`src/rtl/clk_div_monitor.sv`:
```
// Measures period and high time of an asynchronous divided clock in clk cycles.
// Define CLK_DIV_MON_DUTY_EN to build the high-time counter; otherwise high_time is tied to 0.
module clk_div_monitor #(
    parameter int CW          = 16,
    parameter int SYNC_STAGES = 2
) (
    input  logic          clk,
    input  logic          reset,
    input  logic          div_in,
    input  logic          run,
    input  logic [CW-1:0] exp_period,
    output logic [CW-1:0] period,
    output logic [CW-1:0] high_time,
    output logic          valid,
    output logic          match,
    output logic          busy,
    output logic          timeout
);
    localparam logic [CW-1:0] ONE = CW'(1);

    typedef enum logic [1:0] {IDLE, ARM, MEASURE} state_t;

    state_t                 state, state_nxt;
    logic [SYNC_STAGES-1:0] sync;
    logic                   div_s, div_d, rise;
    logic [CW-1:0]          cnt, cnt_inc;
    logic                   sat;

    assign div_s   = sync[SYNC_STAGES-1];
    assign rise    = div_s & ~div_d;
    assign cnt_inc = cnt + ONE;
    assign sat     = &cnt;

    always_ff @(posedge clk) begin
        if (reset) begin
            sync  <= '0;
            div_d <= 1'b0;
        end else begin
            sync  <= {sync[SYNC_STAGES-2:0], div_in};
            div_d <= div_s;
        end
    end

    always_ff @(posedge clk) begin
        if (reset) state <= IDLE;
        else       state <= state_nxt;
    end

    always_comb begin
        state_nxt = state;
        case (state)
            IDLE:    if (run) state_nxt = ARM;
            ARM:     if (!run) state_nxt = IDLE;
                     else if (rise) state_nxt = MEASURE;
            MEASURE: if (!run) state_nxt = IDLE;
                     else if (!rise && sat) state_nxt = ARM;
            default: state_nxt = IDLE;
        endcase
    end

    always_comb begin
        busy = (state != IDLE);
    end

    // A rise always wins over saturation, so a period of exactly 2^CW completes (wrapping to 0).
    always_ff @(posedge clk) begin
        if (reset) begin
            cnt     <= '0;
            period  <= '0;
            match   <= 1'b0;
            valid   <= 1'b0;
            timeout <= 1'b0;
        end else begin
            valid <= 1'b0;
            case (state)
                IDLE: if (run) begin
                    cnt     <= '0;
                    timeout <= 1'b0;
                end
                ARM: if (run) begin
                    if (rise) cnt <= '0;
                    else if (sat) begin
                        cnt     <= '0;
                        timeout <= 1'b1;
                    end else cnt <= cnt_inc;
                end
                MEASURE: if (run) begin
                    if (rise) begin
                        period <= cnt_inc;
                        match  <= (cnt_inc == exp_period);
                        valid  <= 1'b1;
                        cnt    <= '0;
                    end else if (sat) begin
                        cnt     <= '0;
                        timeout <= 1'b1;
                    end else cnt <= cnt_inc;
                end
                default: ;
            endcase
        end
    end

`ifdef CLK_DIV_MON_DUTY_EN
    logic [CW-1:0] hcnt;

    // hcnt starts at 1 because the rise cycle itself is the first high cycle.
    always_ff @(posedge clk) begin
        if (reset) begin
            hcnt      <= '0;
            high_time <= '0;
        end else if (run && state != IDLE) begin
            if (rise) begin
                if (state == MEASURE) high_time <= hcnt;
                hcnt <= ONE;
            end else if (state == MEASURE && div_s && !sat) begin
                hcnt <= hcnt + ONE;
            end
        end
    end
`else
    assign high_time = '0;
`endif

endmodule

```
`config.mk`:
```
export PLATFORM = asap7
export DESIGN_NAME = clk_div_monitor
export DESIGN_NICKNAME = d
export VERILOG_FILES = /design/src/rtl/clk_div_monitor.sv
export SDC_FILE = /design/constraint.sdc
export NUM_CORES = 1
export LEC_CHECK = 0
export ABC_AREA = 1
export BUFFER_PORTS_ARGS = -buffer_cell BUFx2_ASAP7_75t_R
export CAP_MARGIN = 25
export CORE_ASPECT_RATIO = 0.6
export CORE_UTILIZATION = 59
export CORNER = TC
export CTS_BUF_LIST = BUFx8_ASAP7_75t_R BUFx16f_ASAP7_75t_R
export DETAILED_ROUTE_END_ITERATION = 16
export PLACE_DENSITY = 0.85
export SYNTH_ARGS = -nofsm -noshare
export SYNTH_HDL_FRONTEND = slang
export SYNTH_SLANG_ARGS = --single-unit
```
`constraint.sdc`:
```
# times in ps, capacitances in fF
create_clock -name clk -period 580 [get_ports clk]
set_input_delay 87 -clock clk [delete_from_list [all_inputs] [get_ports clk]]
set_output_delay 87 -clock clk [all_outputs]
set_load 10 [all_outputs]
```
# --- Yosys cells after proc, flatten, opt, wreduce, memory -nomap -nowiden ---
# Index checks and enable logic that the tools add are counted.
classes:
  n_addsub: 1
  n_eq_ne: 9
  muxes: 17
  bitwise_logic: 4
  n_reduce_logical: 12
op_table:
  columns: ["cell", "n"]
  rows:
  - ["2-to-1 mux 16 bit", 4]
  - ["case mux 16 bit (2 select lines)", 1]
  - ["adder 16 x 1 -> 16 bit, second input constant", 1]
  - ["== test 16 bit", 1]
  - ["AND reduction 16 bit", 1]
  - ["2-to-1 mux 2 bit", 5]
  - ["AND reduction 3 bit", 3]
  - ["inequality test 3 bit, second input constant", 2]
  - ["case mux 2 bit (3 select lines)", 1]
  - ["2-to-1 mux 1 bit", 5]
  - ["AND reduction 5 bit", 1]
  - ["inequality test 2 x 1 -> 1 bit, second input constant", 2]
  - ["inequality test 2 bit, second input constant", 2]
  - ["nonzero test 2 bit", 2]
  - ["NOT 1 bit", 3]
  - ["OR reduction 3 bit", 1]
  - ["== test 2 x 1 -> 1 bit, second input constant", 1]
  - ["== test 2 bit, second input constant", 1]
  - ["zero test 2 bit", 1]
  - ["case mux 1 bit (2 select lines)", 1]
  - ["OR reduction 2 bit", 1]
  - ["bitwise AND 1 bit", 1]
  - ["logical AND 1 bit", 1]
  - ["zero test 1 bit", 1]
totals:
  reg_bits: 40
  in_bits: 20

# --- Longest topological paths before layout ---
# Gate-level depths: netlist of run 1.
depth:
  depth_word: 7
  mapped_depth: 13

# --- Worst setup path after synthesis of run 1 ---
# Ideal clock, no wire load.
synth_timing:
  path_type: "register to register"
  from: "register cnt[1]"
  to: "register cnt[14]"
  setup_ps: 15.5
  arrival_time_ps: 296.7
  required_ps: 564.5
  setup_slack_ps: 267.8
  stages_incl_launch_ff: 10
  n_path_buf: 1
  path_cell_list: "DFFHQNx1 NOR2x2 NAND2x2 NOR2x2 NAND3x2 OR2x2 AND3x4 BUFx6f AO22x2 AND2x4"
synth_between:
  elab_chain_cells: 5
  elab_cells_between_ends: 6
synth_lines:
  columns: ["element", "line", "source"]
  rows:
  - ["start: declaration", "26", "logic [CW-1:0] cnt, cnt_inc;"]
  - ["start signal: assignment", "85", "end else cnt <= cnt_inc;"]
  - ["start signal: assignment", "96", "end else cnt <= cnt_inc;"]
  - ["adder 16 x 1 -> 16 bit / AND reduction 16 bit (equally long branches)", "31, 32", null]
  - ["2-to-1 mux 16 bit (*)", "82, 93", null]
  - ["2-to-1 mux 16 bit (*)", "88", "if (rise) begin"]
  - ["2-to-1 mux 16 bit (*)", "80", "ARM: if (run) begin"]
  - ["case mux 16 bit (2 select lines) (*)", "75", "case (state)"]
# Every way passes the cells marked *; elsewhere a longest branch is shown, timed or not. The select of a mux whose other input is x is not followed.
# A chain may end at the register's enable or synchronous reset.

# --- Worst setup path in the final report of run 1 ---
layout_timing:
  from: "register cnt[0]"
  to: "register cnt[5]"
# Same word-level chain as after synthesis.

==> results.yml, run 1 <==
status:
  outcome: "finished, final reports clean"
timing:
  skew_ps: 2.67
  period_share: 0.611
  setup_slack_ps: 226
  final-setup-viol-count: 0
  worst_pin_slew_ps: 150
  final-hold-violation-count: 0
  max_freq_mhz: 2820
  relSlewSlack: 0.532
  grt_setup_unrepaired: "no"
  slew_viol_final: 0
  finalCriticalPeriod_ps: 354
  totalNegativeSetupSlack_ps: 0
  fin_hold_ws_ps: 49.8
floorplanning:
  die_w_um: 12.4
  initial_core_util: 0.622
  dieArea_um2: 102
  ios: 56
  rows: 22
  core_um2: 61.3
  die-height_um: 8.23
power:
  vdd_ir_drop_max_mv: 2.22
  p_sw_frac: 0.268
  power_mw: 0.172
  p_int_mw: 0.126
  p_clk_frac: 0.385
  switchingPower_mw: 0.0462
  sequentialPowerShare: 0.488
  comb_power_share: 0.127
  p_per_area_mw_per_mm2: 4080
  cellLeakagePower_nw: 39.9
yosys:
  synth_cells: 313
  yosys_warnings: 1
  synth_cell_type_count: 32
  yosysTopAreaCell: "DFFHQNx1"
  synth_area_um2: 38.1
  synth_top_area_share: 0.306
  yosysMostFrequentCell: "INVx1"
  synth_flop_cell: "DFFHQNx1"
  synth-seq-area-share: 0.306
  synthArstFlopShare: 0
  synth_seq_cells: 40
  synth_common_cells: "52 x INVx1, 40 x DFFHQNx1, 30 x NAND2x1, 30 x NOR2x1, 25 x OA21x2"
  synth.avg_cell_area_um2: 0.122
  netlist_top_cells_area: "DFFHQNx1 31%, NAND2x1 6.9%, NOR2x1 6.9%, OA21x2 6.7%, INVx1 6.0%"
clock_tree:
  post_cts_resized: 0
  cts_hold_buf: 0
  cts_buffer_depth: 2
  clock_latency_ps: 48
  clk_pin_slew_ps: 17
  cts-root-buf: "BUFx8"
  cts_sinks: 40
  tritoncts: "done"
  cts_buffers: 5
  cts.htree.levels: 2
  post_cts.repair.setup_buffers: 0
critical_path:
  start_kind: "flip-flop"
  critPathTopFamily: "simple AND/OR/NAND/NOR gates"
  slowest_delay_ps: 87
  critPathCaptureType: "flip-flop"
  cp.depth: 9
  critical_path_class: "flip-flop to flip-flop"
  crit_arrival_ps: 392
  timing.rr.start: "cnt[0]"
  crit_chain: "NOR2x2, NAND2x2, NOR2x2, NAND3x2, OR2x2, AND3x4, INVx1, OAI22x1, AND2x2"
  reg2reg_to: "cnt[5]"
  required_ps: 618
  worst-path-buf-inv: 1
  endpoint: "cnt[5]"
  crit_path_max_fanout: 14
  crit_top_cell: "NOR2x2"
  r2r_setup_slack_ps: 226
  startpoint: "cnt[0]"
  reg2reg_depth: 9
  cp_slowest_cell: "DFFHQNx1"
detailed_routing:
  vias: 2553
  routed_via_density: 6.48
  drtPass1Iterations: 3
  drtIter0Drc: 39
  drt_wl_total_um: 666
  drc: 0
  wl_per_cell_um: 1.69
  ant_nets: 0
layout:
  fin_nets: 369
  layout-drive-gt1-share: 0.386
  antenna_cells: 0
  syn2layout_area_growth_pct: 10.6
  stdcell_count: 394
place:
  port_buffers: 39
  globalplace.congestion: 0.556
  place_hpwl_um: 542
  pre_cts_ws_ps: 219
  dpl.cell_count: 386
grt:
  grt_pass1_wl_um: 1070
  grt_start_max_net_pins: 34
  track_usage: 0.0830
  grt.overflow.total: 0
  grt_pass1_vias: 2285
run:
  maxCapViolCount: 0
min_path:
  hold_class: "flip-flop to flip-flop"
[cell usage in the layout, fill, tap and decap left out, drive strengths merged]
cell,synthesis,final
NOR2,34,34
OAI21,11,11
TIELO,1,16
OR2,1,1
AND2,24,24
AOI21,10,10
NAND2,31,31
NOR3,4,4
AO21,5,5
BUF,26,46
OAI22,1,1
OA211,5,5
XOR2,10,10
XNOR2,5,5
AND3,5,5
AOI211,1,1
DFFHQN,40,40
OA21,25,25
NAND3,8,8
INV,54,56
AO22,12,12
[area by class of cell]
| class | instances | area (µm²) |
|---|---|---|
| clock buffers | 6 | 1.05 |
| tie cells | 16 | 0.700 |
| multi-input cells | 192 | 22.0 |
| fillers | 330 | 19.1 |
| clock inverters | 2 | 0.175 |
| flip-flops and latches | 40 | 11.7 |
| well taps | 44 | 1.28 |
| inverters | 54 | 2.39 |
| repair buffers | 40 | 2.93 |
[power groups by stage]
stage / combinational, mW / clock [mW] / sequential (mW)
2_1_floorplan: 0.0208 / 0 / 0.0862
6_report: 0.0218 / 0.0663 / 0.0839
4_1_cts: 0.0218 / 0.0668 / 0.0839
3_3_place_gp: 0.0216 / 0 / 0.0867
5_1_grt: 0.0226 / 0.0693 / 0.0838
3_5_place_dp: 0.0217 / 0 / 0.0867
[through the flow]
step	instance area [µm²]	util
CTS	42.2	0.688
global route	42.2	0.688
global placement	40.9	0.668
finish	42.2	0.688
detailed placement	40.9	0.668
floorplan	38.8	-
[routing by layer]
| metal | wire (µm) | GRT usage | up-vias |
|---|---|---|---|
| M3 | 265 | 0.135 | 160 |
| M6 | 0 | 0 | 0 |
| M2 | 298 | 0.227 | 1347 |
| M7 | 0 | 0 | - |
| M4 | 84 | 0.0313 | 31 |
| M5 | 18 | 0.0159 | 0 |
| M1 | - | - | 1015 |
[cells by family (layout without fill, tap and decap cells)]
logic type      Yosys count  count (layout)  share of synthesized area
buf+inv                  80             102                      0.116
compound gates           70              70                      0.211
xor+xnor                 15              15                     0.0639
other cells               1              16                    0.00115
flops                    40              40                      0.306
simple gates            107             107                      0.301
[flip-flops by register name (all words and copies together) (netlist names)]
signal and cells:
valid 1, cnt 16, period 16, match 1, sync 2, state 2
timeout 1, div_d 1
[worst register-to-register path: cells and delay by family (launching register included)]
kind            cells  stage delay, ps
compound gates      1              14
simple gates        7             223
flops               1              87
buf+inv             1              21
[worst min path at each step]
stage,startpoint,endpoint,slack [ps],depth (start not counted)
global route,sync[0],sync[1],52,1
finish,sync[0],sync[1],50,1
global placement,sync[0],sync[1],51,1
floorplan,sync[0],sync[1],49,1
detailed placement,sync[0],sync[1],50,1
CTS,sync[0],sync[1],50,1
No activity file was read; power rests on OpenSTA's default activity.
==> run 2, diff against run 1 <==
--- a/config.mk
+++ b/config.mk
@@ -9,11 +9,11 @@
 export BUFFER_PORTS_ARGS = -buffer_cell BUFx2_ASAP7_75t_R
 export CAP_MARGIN = 25
 export CORE_ASPECT_RATIO = 0.6
-export CORE_UTILIZATION = 59
+export CORE_UTILIZATION = 56
 export CORNER = TC
 export CTS_BUF_LIST = BUFx8_ASAP7_75t_R BUFx16f_ASAP7_75t_R
 export DETAILED_ROUTE_END_ITERATION = 16
-export PLACE_DENSITY = 0.85
+export PLACE_DENSITY = 0.81
 export SYNTH_ARGS = -nofsm -noshare
 export SYNTH_HDL_FRONTEND = slang
 export SYNTH_SLANG_ARGS = --single-unit
==> constraint.sdc (replaced) <==
# times in ps, capacitances in fF
create_clock -name clk -period 350 [get_ports clk]
set_input_delay 52.5 -clock clk [delete_from_list [all_inputs] [get_ports clk]]
set_output_delay 52.5 -clock clk [all_outputs]
set_load 10 [all_outputs]
==> run 2 against run 1 <==
Net effect: die area increased by 4.3%; hold slack got worse by 28 ps; register-to-register slack got worse by 210 ps; first-iteration DRC count decreased by 2.6%; core utilization decreased by 3.9 points; clock power increased by 60%; largest cell class unchanged.
==> results.yml, run 2 (same netlist as run 1, synthesis figures left out) <==
layout:
  largestRegisters: "cnt (16), period (16)"
  final_common_cell: "INVx1"
  stdcell_count: 402
  register_area_um2: 11.7
  antenna_cells: 0
  fin_util: 0.649
  layout-drive-gt1-share: 0.396
  fin_nets: 375
  multi_input_area_um2: 22.0
  final_cell_mix: "52 x INVx1, 40 x DFFHQNx1, 39 x BUFx2, 30 x NAND2x1, 30 x NOR2x1"
  n_fill_cell: 340
  syn2layout_area_growth_pct: 12.0
critical_path:
  critPathCaptureType: "flip-flop"
  start_kind: "flip-flop"
  critical_path_class: "flip-flop to flip-flop"
  r2r_setup_slack_ps: 17
  crit_arrival_ps: 377
  crit_path_max_fanout: 5
  required_ps: 394
floorplanning:
  ios: 56
  rows: 23
  die-height_um: 8.39
  core_um2: 65.7
  die_w_um: 12.7
  dieArea_um2: 106
  initial_core_util: 0.580
detailed_routing:
  routed_via_density: 6.38
  wl_per_cell_um: 1.66
  drtIter0Drc: 38
  drt_wl_total_um: 666
  drc: 0
  ant_nets: 0
  drtPass1Iterations: 2
  vias: 2563
timing:
  totalNegativeSetupSlack_ps: 0
  grt_setup_unrepaired: "no"
  period_share: 0.951
  worst_pin_slew_ps: 154
  slew_viol_final: 0
  final-hold-violation-count: 0
  finalCriticalPeriod_ps: 333
  final-setup-viol-count: 0
  skew_ps: 3.18
  relSlewSlack: 0.519
  max_freq_mhz: 3000
status:
  outcome: "finished, final reports clean"
grt:
  track_usage: 0.0805
  grt.overflow.total: 0
  grt_pass1_vias: 2298
  grt_start_max_net_pins: 26
  grt_pass1_wl_um: 1090
clock_tree:
  cts_hold_buf: 0
  cts_buffers: 5
  post_cts.repair.setup_buffers: 0
  cts.htree.levels: 2
  cts_buffer_depth: 2
  post_cts_resized: 0
  cts_sinks: 40
  cts-root-buf: "BUFx8"
  tritoncts: "done"
  clock_latency_ps: 49
  clk_pin_slew_ps: 18
power:
  cellLeakagePower_nw: 40.8
  p_int_mw: 0.201
  power_mw: 0.282
  p_clk_frac: 0.377
  sequentialPowerShare: 0.490
  comb_power_share: 0.133
  p_sw_frac: 0.287
  p_per_area_mw_per_mm2: 6610
  switchingPower_mw: 0.0809
  vdd_ir_drop_max_mv: 4.19
min_path:
  hold_class: "primary input to flip-flop"
place:
  port_buffers: 39
  dpl.cell_count: 394
  place_hpwl_um: 538
  globalplace.congestion: 0.539
run:
  maxCapViolCount: 0
[run 2: power groups by stage]
stage	clock network (mW)	logic (mW)	registers, mW
floorplan	0	0.0345	0.143
global placement	0	0.0374	0.143
detailed placement	0	0.0375	0.143
CTS	0.108	0.0376	0.138
global route	0.111	0.0391	0.138
finish	0.106	0.0376	0.138
[run 2: path summary, 6_finish.rpt]
kind              startpoint       to  depth (start not counted)
setup / recovery      cnt[4]    match                         11
setup reg to reg      cnt[4]    match                         11
hold / removal         reset    match                          2
hold reg to reg      sync[0]  sync[1]                          1
[run 2: worst max-delay path, stage by stage (launching register included)]
cell	delay [ps]
DFFHQNx1	68
NOR2x1	37
NAND2x1	46
NOR2x2	32
NAND2x1	17
INVx1	11
NOR2x1	18
XNOR2x2	39
NAND3x1	18
NOR2x1	14
NAND2x1	15
AOI21x1	10
[run 2: per-stage QoR]
| step | setup slack (ps) | hold slack [ps] | instance area [µm²] |
|---|---|---|---|
| 2_1_floorplan | 37.8 | 48.5 | 38.8 |
| 3_3_place_gp | 28.0 | 50.7 | 41.5 |
| 3_5_place_dp | 19.9 | 50.6 | 41.5 |
| 4_1_cts | 17.7 | 22.5 | 42.7 |
| 5_1_grt | 1.82 | 22.4 | 42.7 |
| 6_report | 17.2 | 22.2 | 42.7 |
[run 2: layout make-up]
type	instances	share of cell area
Multi-Input combinational cell	192	0.515
Sequential cell	40	0.273
Timing Repair Buffer	46	0.0810
Inverter	54	0.0560
Tap cell	46	0.0314
Clock buffer	5	0.0205
Tie cell	16	0.0164
Clock inverter	3	0.00649
[run 2: routing by layer]
layer,part of all wire,wire [µm],up-vias,track usage
M7,0,0,-,0
M6,0,0,0,0
M5,0.047,31,0,0.0299
M4,0.12,78,39,0.0280
M3,0.40,265,150,0.130
M2,0.44,291,1348,0.209
M1,-,-,1026,-
